==> src/rtl/sc_multilane_backg_bank.sv <==
// -----------------------------------------------------------------------------
// sc_multilane_backg_bank
//
// Bank of LANES independent rotating background registers, DATAWIDTH bits
// each, used for the playfield background / obstacle rows.
//
// Each lane is loaded with a fixed per-level pattern, or with INIT_PATTERN on
// clear. The last lane also ORs in a point mask on load. Once loaded, each lane
// rotates left or right at its own programmable rate. After DATAWIDTH
// rotations, the lane's wrap output pulses for one cycle.
//
// Ports
//   SC_MultiLaneBackgBank_CLOCK_50          : system clock, rising edge
//   SC_MultiLaneBackgBank_RESET_InLow       : synchronous reset, active-low
//   SC_MultiLaneBackgBank_clear_InLow       : load INIT_PATTERN into all lanes
//   SC_MultiLaneBackgBank_load_InLow        : load level patterns into all lanes
//   SC_MultiLaneBackgBank_level_InBUS       : level select used by load
//   SC_MultiLaneBackgBank_overlay_InBUS     : point mask ORed into lane LANES-1 on load
//   SC_MultiLaneBackgBank_shiftenable_InLow : rotation enable, active-low
//   SC_MultiLaneBackgBank_direction_InBUS   : per lane, 1 = rotate left, 0 = right
//   SC_MultiLaneBackgBank_period_InBUS      : per lane P, rotate every P+1 enabled cycles
//   SC_MultiLaneBackgBank_data_OutBUS       : lane l at [(l+1)*DATAWIDTH-1 : l*DATAWIDTH]
//   SC_MultiLaneBackgBank_wrap_OutBUS       : per-lane one-cycle full-rotation pulse
//
// Update priority on each edge: reset > clear > load > rotate > hold.
// All outputs are driven straight from registers.
// -----------------------------------------------------------------------------
module sc_multilane_backg_bank #(
  parameter int DATAWIDTH = 8,
  parameter int LANES     = 4,
  parameter int LEVELS    = 4,
  parameter int TICKW     = 4,
  parameter logic [DATAWIDTH-1:0]               INIT_PATTERN   = '0,
  parameter logic [LANES*LEVELS*DATAWIDTH-1:0]  LEVEL_PATTERNS = '0,
  parameter int LEVELW    = (LEVELS > 1) ? $clog2(LEVELS) : 1
) (
  input  logic                       SC_MultiLaneBackgBank_CLOCK_50,
  input  logic                       SC_MultiLaneBackgBank_RESET_InLow,
  input  logic                       SC_MultiLaneBackgBank_clear_InLow,
  input  logic                       SC_MultiLaneBackgBank_load_InLow,
  input  logic [LEVELW-1:0]          SC_MultiLaneBackgBank_level_InBUS,
  input  logic [DATAWIDTH-1:0]       SC_MultiLaneBackgBank_overlay_InBUS,
  input  logic                       SC_MultiLaneBackgBank_shiftenable_InLow,
  input  logic [LANES-1:0]           SC_MultiLaneBackgBank_direction_InBUS,
  input  logic [LANES*TICKW-1:0]     SC_MultiLaneBackgBank_period_InBUS,
  output logic [LANES*DATAWIDTH-1:0] SC_MultiLaneBackgBank_data_OutBUS,
  output logic [LANES-1:0]           SC_MultiLaneBackgBank_wrap_OutBUS
);

  // Shift counter runs 0..DATAWIDTH-1.
  localparam int SHW = (DATAWIDTH > 1) ? $clog2(DATAWIDTH) : 1;
  localparam logic [SHW-1:0] SH_LAST = SHW'(DATAWIDTH - 1);

  // Rotate toward the MSB: bit[W-1] re-enters at bit 0.
  // The form also holds for DATAWIDTH = 1.
  function automatic logic [DATAWIDTH-1:0] rot_left(input logic [DATAWIDTH-1:0] v);
    rot_left = (v << 1) | (v >> (DATAWIDTH - 1));
  endfunction

  // Rotate toward the LSB: bit 0 re-enters at bit[W-1].
  function automatic logic [DATAWIDTH-1:0] rot_right(input logic [DATAWIDTH-1:0] v);
    rot_right = (v >> 1) | (v << (DATAWIDTH - 1));
  endfunction

  // Pattern for lane l at level lvl. A level with no table entry falls back
  // to INIT_PATTERN.
  function automatic logic [DATAWIDTH-1:0] level_pattern(input int l,
                                                         input logic [LEVELW-1:0] lvl);
    if (int'(lvl) < LEVELS) begin
      level_pattern = LEVEL_PATTERNS[(l*LEVELS + int'(lvl))*DATAWIDTH +: DATAWIDTH];
    end else begin
      level_pattern = INIT_PATTERN;
    end
  endfunction

  logic [DATAWIDTH-1:0] lane_r  [LANES];
  logic [TICKW-1:0]     tick_r  [LANES];
  logic [SHW-1:0]       shift_r [LANES];
  logic [LANES-1:0]     wrap_r;

  logic [DATAWIDTH-1:0] lane_s  [LANES];
  logic [TICKW-1:0]     tick_s  [LANES];
  logic [SHW-1:0]       shift_s [LANES];
  logic [LANES-1:0]     wrap_s;
  logic [TICKW-1:0]     period_s[LANES];

  // Per-lane next-state: clear > load > rotate > hold.
  always_comb begin
    for (int l = 0; l < LANES; l++) begin
      lane_s[l]   = lane_r[l];
      tick_s[l]   = tick_r[l];
      shift_s[l]  = shift_r[l];
      wrap_s[l]   = 1'b0;
      period_s[l] = SC_MultiLaneBackgBank_period_InBUS[l*TICKW +: TICKW];

      if (!SC_MultiLaneBackgBank_clear_InLow) begin
        lane_s[l]  = INIT_PATTERN;
        tick_s[l]  = '0;
        shift_s[l] = '0;
      end else if (!SC_MultiLaneBackgBank_load_InLow) begin
        if (l == LANES - 1) begin
          lane_s[l] = level_pattern(l, SC_MultiLaneBackgBank_level_InBUS)
                    | SC_MultiLaneBackgBank_overlay_InBUS;
        end else begin
          lane_s[l] = level_pattern(l, SC_MultiLaneBackgBank_level_InBUS);
        end
        tick_s[l]  = '0;
        shift_s[l] = '0;
      end else if (!SC_MultiLaneBackgBank_shiftenable_InLow) begin
        if (tick_r[l] == period_s[l]) begin
          if (SC_MultiLaneBackgBank_direction_InBUS[l]) begin
            lane_s[l] = rot_left(lane_r[l]);
          end else begin
            lane_s[l] = rot_right(lane_r[l]);
          end
          tick_s[l] = '0;
          // Rotations are counted regardless of direction.
          if (shift_r[l] == SH_LAST) begin
            shift_s[l] = '0;
            wrap_s[l]  = 1'b1;
          end else begin
            shift_s[l] = shift_r[l] + SHW'(1);
          end
        end else begin
          // A tick above a newly lowered P counts on through overflow.
          tick_s[l] = tick_r[l] + TICKW'(1);
        end
      end else begin
        // Disabled: hold lane and counters. Wrap drops via its default.
        lane_s[l] = lane_r[l];
      end
    end
  end

  // State registers with synchronous active-low reset to all-zero.
  always_ff @(posedge SC_MultiLaneBackgBank_CLOCK_50) begin
    if (!SC_MultiLaneBackgBank_RESET_InLow) begin
      for (int l = 0; l < LANES; l++) begin
        lane_r[l]  <= '0;
        tick_r[l]  <= '0;
        shift_r[l] <= '0;
      end
      wrap_r <= '0;
    end else begin
      for (int l = 0; l < LANES; l++) begin
        lane_r[l]  <= lane_s[l];
        tick_r[l]  <= tick_s[l];
        shift_r[l] <= shift_s[l];
      end
      wrap_r <= wrap_s;
    end
  end

  // Flatten the lane registers onto the output bus.
  always_comb begin
    SC_MultiLaneBackgBank_data_OutBUS = '0;
    for (int l = 0; l < LANES; l++) begin
      SC_MultiLaneBackgBank_data_OutBUS[l*DATAWIDTH +: DATAWIDTH] = lane_r[l];
    end
  end

  assign SC_MultiLaneBackgBank_wrap_OutBUS = wrap_r;

endmodule

==> config.mk <==
export PLATFORM = asap7
export DESIGN_NAME = sc_multilane_backg_bank
export DESIGN_NICKNAME = d
export VERILOG_FILES = /design/src/rtl/sc_multilane_backg_bank.sv
export SDC_FILE = /design/constraint.sdc
export NUM_CORES = 1
export LEC_CHECK = 0
export BUFFER_PORTS_ARGS = -buffer_cell BUFx2_ASAP7_75t_R
export CORE_ASPECT_RATIO = 1.2
export CORE_MARGIN = 1
export CORE_UTILIZATION = 61
export CORNER = TC
export DETAILED_ROUTE_END_ITERATION = 16
export PLACE_DENSITY = 0.95
export SLEW_MARGIN = 20
export SYNTH_ARGS = -nofsm -noshare
export SYNTH_HDL_FRONTEND = slang
export SYNTH_SLANG_ARGS = --single-unit
==> constraint.sdc <==
# times in ps, capacitances in fF
create_clock -name SC_MultiLaneBackgBank_CLOCK_50 -period 380 [get_ports SC_MultiLaneBackgBank_CLOCK_50]
set_input_delay 19 -clock SC_MultiLaneBackgBank_CLOCK_50 [delete_from_list [all_inputs] [get_ports SC_MultiLaneBackgBank_CLOCK_50]]
set_output_delay 19 -clock SC_MultiLaneBackgBank_CLOCK_50 [all_outputs]
set_load 0.5 [all_outputs]
== Word-level counts from Yosys, hierarchy flattened ==
Memories as Yosys holds them, arrays and structs flattened.
Cells that the tools add are included.
Storage, ports and cells
  input port bits: 35
  word-level logic and storage cells: 136
  register bits: 4
  memories kept: 3
  memory bits (writable): 60
Memory list
  lane_r: words 4, width 8, rd ports 4, clocked after Yosys merged registers in 0, write ports 4, RTL line 76  | logic [DATAWIDTH-1:0] lane_r [LANES];
  tick_r: words 4, width 4, rd ports 4, clocked after Yosys merged registers in 0, write ports 4, RTL line 77  | logic [TICKW-1:0] tick_r [LANES];
  shift_r: words 4, width 3, rd ports 4, clocked after Yosys merged registers in 0, write ports 4, RTL line 78  | logic [SHW-1:0] shift_r [LANES];
Cells by class
  shifts and indexed selects: 4
  add/subtract/negate cells: 11
  bitwise logic cells: 28
  muxes and demuxes: 74
  reductions and logical operators: 4
  equal/unequal tests: 8
Operators by type and width (number)
  128-bit by 9-bit indexed part select with 8-bit output (first input constant): 2
  8-bit two-way mux: 24
  128-bit by 6-bit indexed part select with 8-bit output (first input constant): 1
  128-bit by 8-bit indexed part select with 8-bit output (first input constant): 1
  4-bit two-way mux: 20
  3-bit two-way mux: 24
  7-bit by 8-bit bitwise OR with 8-bit output: 4
  8-bit by 1-bit bitwise OR with 8-bit output: 4
  5-bit OR reduction: 4
  4-bit by 1-bit adder with 4-bit output (second input constant): 4
  4-bit equality test: 4
  3-bit by 1-bit adder with 3-bit output (second input constant): 4
  3-bit equality test (second input constant): 4
  1-bit bitwise OR: 12
  4-bit by 2-bit adder with 5-bit output (first input constant): 2
  8-bit bitwise OR: 1
  1-bit inverter: 7
  1-bit two-way mux: 6
  3-bit by 2-bit adder with 4-bit output (first input constant): 1

== Logic depth before layout (Yosys ltp) ==
Gate-level depths: netlist of run 1.
  word-level depth: 7
  depth in mapped cells: 6

== Worst setup path after synthesis of run 1 ==
Ideal clock, no wire load.
  path type: flip-flop to flip-flop
  start point: mem tick_r[1][1]
  end point: reg wrap_r[1] (netlist: SC_MultiLaneBackgBank_wrap_OutBUS[1])
  arrival time: 239.6 ps
  clock period less this slack: 257.3 ps
  library setup time: 17.7 ps
  data required time: 362.3 ps
  stages on the path, launching flop included: 6
  path slack: 122.7 ps
  path buffers: 1
  cells stage by stage: DFFHQNx1 > XNOR2x1 > OR5x2 > BUFx6f > OR5x1 > INVx2
RTL lines
  start, declared: RTL line 77
  end signal, assigned: RTL line 150  | wrap_r <= wrap_s;
  end, declared: RTL line 79  | logic [LANES-1:0] wrap_r;

==> results.txt, run 1 <==
Syn Area/Cell -> 0.127 sq um
number of global-route vias before repair -> 3689
CP arrival -> 342 ps
Startpoint Class -> flop
period utilisation layout -> 0.769
worst stage delay on the critical path -> 72 ps
IO Pins -> 71
P&R area growth vs syn -> 14.1%
worst slew pin tran -> 142 ps
reg2reg start -> tick_r[0][0]
Synth cell types -> 33
Die Wd -> 10.4 microns
Setup WS pre-CTS -> 90.5 ps
Core ar. -> 80.8 sq um
gr ovfl total -> 0
most frequent cells in the layout -> 94 x BUFx2, 64 x DFFHQNx1, 44 x INVx1
Finish-stage setup viols -> 0
Power per Cell Area -> 6170 nW/um^2
via count -> 3631
Final nets -> 510
worst reg2reg path depth -> 5
Port Buffers -> 68
Post-Syn Instances -> 406
Yosys reg bits -> 64
Slew headroom -> 0.556
wire per inst -> 1.61 microns
Yosys top cell by area -> DFFHQNx1
status -> finished, final reports clean
global-route wire length before repair -> 1510 microns
critical path's slowest cell -> DFFHQNx1
drt total wl -> 891 microns
Ys Warns -> 1
WP buf/inv -> 1
worst reg2reg endpoint -> lane_r[0][0]
CTS tree -> built
DRT Pass-1 Iters -> 4
Internal Power -> 0.268 mW
Clock Latency Late Sink -> 63 ps
clock power share -> 0.318
FMAX -> 3420 MHz
post-route setup slack -> 87.6 ps
Pleak -> 54.5 nW
Setup Skew -> 7.01 ps
maxcap violations -> 0
clock transition at the registers of the reported paths -> 31 ps
crit path to -> lane_r[0][0]
largest cells by area after synthesis -> DFFHQNx1 36%, NAND2x1 6.6%, OA211x2 5.9%, AO21x1 5.8%, NOR2x1 4.8%
post_cts resized -> 0
CP startpoint -> tick_r[0][0]
Register Area -> 18.7 sq um
Post-Syn Area -> 51.4 sq um
switching power -> 0.0942 mW
Rows -> 36
H-Tree Depth -> 3
RSZ-0062 raised after global routing -> false
antenna viol nets, final -> 0
Setup Crit Path Kind -> flop to flop
number of buffers created by CTS -> 9
Synth top area share -> 0.363
Fin. Hold Viols -> 0
All-Layer GR Usage -> 0.0887
VDD IR-drop max -> 1540 uV
largest net degree at the start of global routing -> 22
Reg power frac -> 0.560
hold crit path type -> input port to flop
drt drc -> 0
multi-input logic area -> 28.2 sq um
DR iter-0 viols -> 102
crit path cell chain -> XNOR2x2 -> OR5x1 -> BUFx3 -> NAND2x1 -> OA211x2
post-synthesis net count -> 441
Gate power share -> 0.122
Worst setup EP type -> flop
Initial Utilization -> 0.636
Chip Height -> 12.1 microns
die footprint -> 125 sq um
post-CTS setup buffer count -> 0
post-layout min period -> 292 ps
r2r setup slk -> 88 ps
fillcell total -> 399
gp weighted congestion -> 0.547
Switching Fraction -> 0.260
n_diodes -> 0
commonest non-fill, non-tap cell in the layout -> BUFx2
Slew Limit Fails -> 0
via/cell ratio -> 6.58
TritonCTS Sinks -> 64
detailed placement HPWL -> 638 microns
Crit path max-delay family -> simple AND/OR/NAND/NOR gates
setup TNS -> 0 ps
Worst path depth -> 5
root buffer cell -> BUFx2
share of cells above drive strength 1 -> 0.415
register area share after synthesis -> 0.363
Crit path required time -> 429 ps
clock buffer depth -> 2
crit-path max FO -> 20
[cell usage after synthesis]
master and count:
INVx1 44, OAI21x1 9, DFFHQNx1 64, AO221x1 1
BUFx12f 1, OR5x2 1, OR2x2 19, BUFx2 19
AOI221x1 1, XNOR2x2 8, OR2x4 5, OR4x1 12
AO31x2 2, AND2x2 8, AND3x2 2, XOR2x2 14
NAND2x1 39, XNOR2x1 6, INVx2 1, AND3x1 13
AND5x1 4, AOI21x1 1, AO21x1 34, BUFx6f 3
OA21x2 8, OR3x1 8, AND4x2 2, XOR2x1 1
NOR2x1 28, AND4x1 12, OR5x1 4, OA211x2 26
BUFx3 6
[stage by stage]
| step | area, sq um | hold WS, ps | power (mW) | instances | util |
|---|---|---|---|---|---|
| after global placement | 56.3 | 56.0 | 0.252 | 521 | 0.696 |
| after floorplan | 51.4 | 43.6 | 0.245 | 406 | - |
| after global routing | 58.7 | 1.91 | 0.371 | 552 | 0.726 |
| after CTS | 58.5 | 0.0666 | 0.362 | 550 | 0.724 |
| after detailed placement | 56.3 | 57.1 | 0.253 | 521 | 0.696 |
| final | 58.7 | 5.88 | 0.362 | 552 | 0.726 |
[power groups by stage]
stage	logic, mW	registers, mW	clock network, mW
floorplan	0.0336	0.211	0
global placement	0.0409	0.211	0
detailed placement	0.0416	0.212	0
CTS	0.0438	0.203	0.116
global route	0.0463	0.203	0.122
finish	0.0442	0.203	0.115
[what timing repair did]
item / CTS / global route
setup endpoints to repair: 0 / 0
hold buffers: 13 / 2
endpoints found under the hold margin: 8 / 1
[registers in the layout (all words and copies together), names as in the netlist]
name / flops
SC_MultiLaneBackgBank_wrap_OutBUS: 4
lane_r: 32
tick_r: 16
shift_r: 12
[final cells by class]
| class | count | share of cell area |
|---|---|---|
| well taps | 72 | 0.0358 |
| clock buffers | 14 | 0.0196 |
| flip-flops and latches | 64 | 0.318 |
| inverters | 45 | 0.0338 |
| clock inverters | 2 | 0.00249 |
| repair buffers | 87 | 0.110 |
| multi-input cells | 268 | 0.480 |
[worst min-delay path, cell delays in order]
cell,delay [ps]
BUFx2,16
AND2x2,28
AND4x1,20
[worst min-delay path by stage]
stage                                                 startpoint            end  slack, ps  depth (start not counted)
final                          SC_MultiLaneBackgBank_RESET_InLow   lane_r[3][4]          6                          3
after global routing           SC_MultiLaneBackgBank_RESET_InLow   lane_r[3][4]          2                          3
after CTS                      SC_MultiLaneBackgBank_clear_InLow   lane_r[3][6]       0.07                          3
after detailed placement                           shift_r[3][1]  shift_r[3][1]         57                          1
after global placement                             shift_r[3][1]  shift_r[3][1]         56                          1
after floorplan           SC_MultiLaneBackgBank_overlay_InBUS[0]   lane_r[3][0]         44                          2
[layer usage]
layer  track usage  routed length, microns  vias up
M1               -                       -     1490
M2           0.189                     339     1926
M3           0.180                     446      173
M7               0                       0        -
M5          0.0358                      34        0
M6               0                       0        0
M4          0.0279                      70       42
[cells by family (layout without fill, tap and decap cells)]
logic type | after synthesis | count (layout) | synth area share
AO/OA/AOI/OAI | 82 | 82 | 0.171
XOR/XNOR | 29 | 29 | 0.0925
buffers and inverters | 74 | 148 | 0.0893
flip-flops | 64 | 64 | 0.363
AND/OR/NAND/NOR | 157 | 157 | 0.284
(Power assumes the default switching activity.)
==> inputs of run 2 (changes only) <==
--- a/config.mk
+++ b/config.mk
@@ -8,10 +8,10 @@
 export BUFFER_PORTS_ARGS = -buffer_cell BUFx2_ASAP7_75t_R
 export CORE_ASPECT_RATIO = 1.2
 export CORE_MARGIN = 1
-export CORE_UTILIZATION = 61
+export CORE_UTILIZATION = 51
 export CORNER = TC
 export DETAILED_ROUTE_END_ITERATION = 16
-export PLACE_DENSITY = 0.95
+export PLACE_DENSITY = 0.9
 export SLEW_MARGIN = 20
 export SYNTH_ARGS = -nofsm -noshare
 export SYNTH_HDL_FRONTEND = slang
==> constraint.sdc (replaced) <==
# times in ps, capacitances in fF
create_clock -name SC_MultiLaneBackgBank_CLOCK_50 -period 230 [get_ports SC_MultiLaneBackgBank_CLOCK_50]
set_input_delay 11.5 -clock SC_MultiLaneBackgBank_CLOCK_50 [delete_from_list [all_inputs] [get_ports SC_MultiLaneBackgBank_CLOCK_50]]
set_output_delay 11.5 -clock SC_MultiLaneBackgBank_CLOCK_50 [all_outputs]
set_load 0.5 [all_outputs]
==> run 2 against run 1 <==
The run now ends with negative setup slack unresolved. Critical path depth unchanged. Final cell count increased by 9.2%. Core utilization decreased by 6.6 points. Die area increased by 16%.
==> results.txt, run 2 (synthesized netlist as in run 1, its figures left out) <==
CTS tree -> built
VDD IR-drop max -> 3800 uV
Chip Height -> 13.0 microns
Setup Crit Path Kind -> flop to flop
failing checks -> negative setup slack
Power per Cell Area -> 10700 nW/um^2
antenna viol nets, final -> 0
P&R area growth vs syn -> 26.4%
commonest non-fill, non-tap cell in the layout -> BUFx2
root buffer cell -> BUFx4
Clock Latency Late Sink -> 62 ps
Fin. Hold Viols -> 0
max reg flops -> 32
FMAX -> 4030 MHz
Internal Power -> 0.535 mW
DR iter-0 viols -> 59
detailed placement HPWL -> 697 microns
Crit path required time -> 279 ps
period utilisation layout -> 1.08
Switching Fraction -> 0.228
TritonCTS Sinks -> 64
clock transition at the registers of the reported paths -> 22 ps
Setup WS pre-CTS -> -21.6 ps
Hold Slack -> 1.82 ps
Reg power frac -> 0.484
Biggest register -> lane_r
via count -> 3840
clock buffer depth -> 2
Pleak -> 66.7 nW
CP startpoint -> tick_r[0][1]
hold crit path type -> input port to flop
crit-path max FO -> 18
H-Tree Depth -> 3
share of cells above drive strength 1 -> 0.484
post-layout min period -> 248 ps
Core ar. -> 98.6 sq um
Startpoint Class -> flop
wire per inst -> 1.63 microns
IO Pins -> 71
HP Start -> SC_MultiLaneBackgBank_period_InBUS[15]
largest net degree at the start of global routing -> 19
n_diodes -> 0
Rows -> 40
Die Wd -> 11.2 microns
Setup Skew -> 4.06 ps
worst slew pin tran -> 111 ps
Slew Limit Fails -> 0
Port Buffers -> 68
Slew headroom -> 0.652
Initial Utilization -> 0.522
switching power -> 0.158 mW
reg2reg start -> tick_r[0][1]
number of global-route vias before repair -> 3841
CP arrival -> 297 ps
via/cell ratio -> 6.37
Worst setup EP type -> flop
maxcap violations -> 0
Gate power share -> 0.121
gr ovfl total -> 0
number of buffers created by CTS -> 9
most frequent cells in the layout -> 81 x BUFx2, 63 x DFFHQNx1, 44 x INVx1
clock power share -> 0.395
die footprint -> 145 sq um
All-Layer GR Usage -> 0.0845
status -> complete, but fails checks
Final nets -> 553
setup TNS -> -457 ps
post-route setup slack -> -18.1 ps
DRT Pass-1 Iters -> 3
RSZ-0062 raised after global routing -> true
Largest regs -> lane_r (32), tick_r (16), shift_r (12)
drt total wl -> 982 microns
gp weighted congestion -> 0.544
drt drc -> 0
Finish-stage setup viols -> 47
global-route wire length before repair -> 1620 microns
[run 2: critical path, stage by stage, from the launching register on]
cell and delay [ps]:
DFFHQNx1 59, XNOR2x2 38, OR5x1 58, BUFx6f 35, NAND2x2 17, OA211x2 27
[run 2: timing repair]
action | CTS | global route
endpoints found under the hold margin | 9 | 0
setup buffers | 11 | 7
endpoints found under the setup margin | 47 | 56
gates cloned | 1 | 0
pin swaps | 13 | 10
resized for setup | 2 | 5
hold buffers | 11 | 0
[run 2: worst paths after layout]
| check | endpoint | slack [ps] | depth (start not counted) |
|---|---|---|---|
| setup / recovery | lane_r[0][5] | -18 | 5 |
| hold / removal | tick_r[3][0] | 2 | 4 |
| setup reg to reg | lane_r[0][5] | -18 | 5 |
| hold reg to reg | shift_r[3][1] | 59 | 1 |
[run 2: final cells by class]
type                            count  area, sq um
Inverter                           45         1.98
Clock buffer                       16         2.00
Timing Repair Buffer              129         10.7
Sequential cell                    64         18.7
Multi-Input combinational cell    269         29.3
Tap cell                           80         2.33
Fill cell                         464         33.6
[run 2: per-stage QoR]
stage          instances  power, mW  utilization  instance area [sq um]
6_report             603      0.693        0.659                   65.0
5_1_grt              603      0.708        0.659                   65.0
4_1_cts              597      0.693        0.652                   64.3
3_5_place_dp         558      0.425        0.610                   60.2
3_3_place_gp         558      0.424        0.610                   60.2
2_1_floorplan        406      0.406            -                   52.3
[run 2: layer usage]
layer	GRT usage	up-vias	wire, microns
M7	0	-	0
M6	0	0	0
M5	0.0298	0	31
M4	0.0305	40	87
M3	0.184	175	514
M2	0.166	2045	348
M1	-	1580	-
[run 2: power by group through the flow]
stage	sequential, mW	clock (mW)	combinational (mW)
floorplan	0.349	0	0.0571
CTS	0.335	0.276	0.0821
detailed placement	0.349	0	0.0761
global placement	0.349	0	0.0751
global route	0.335	0.285	0.0877
finish	0.335	0.273	0.0839
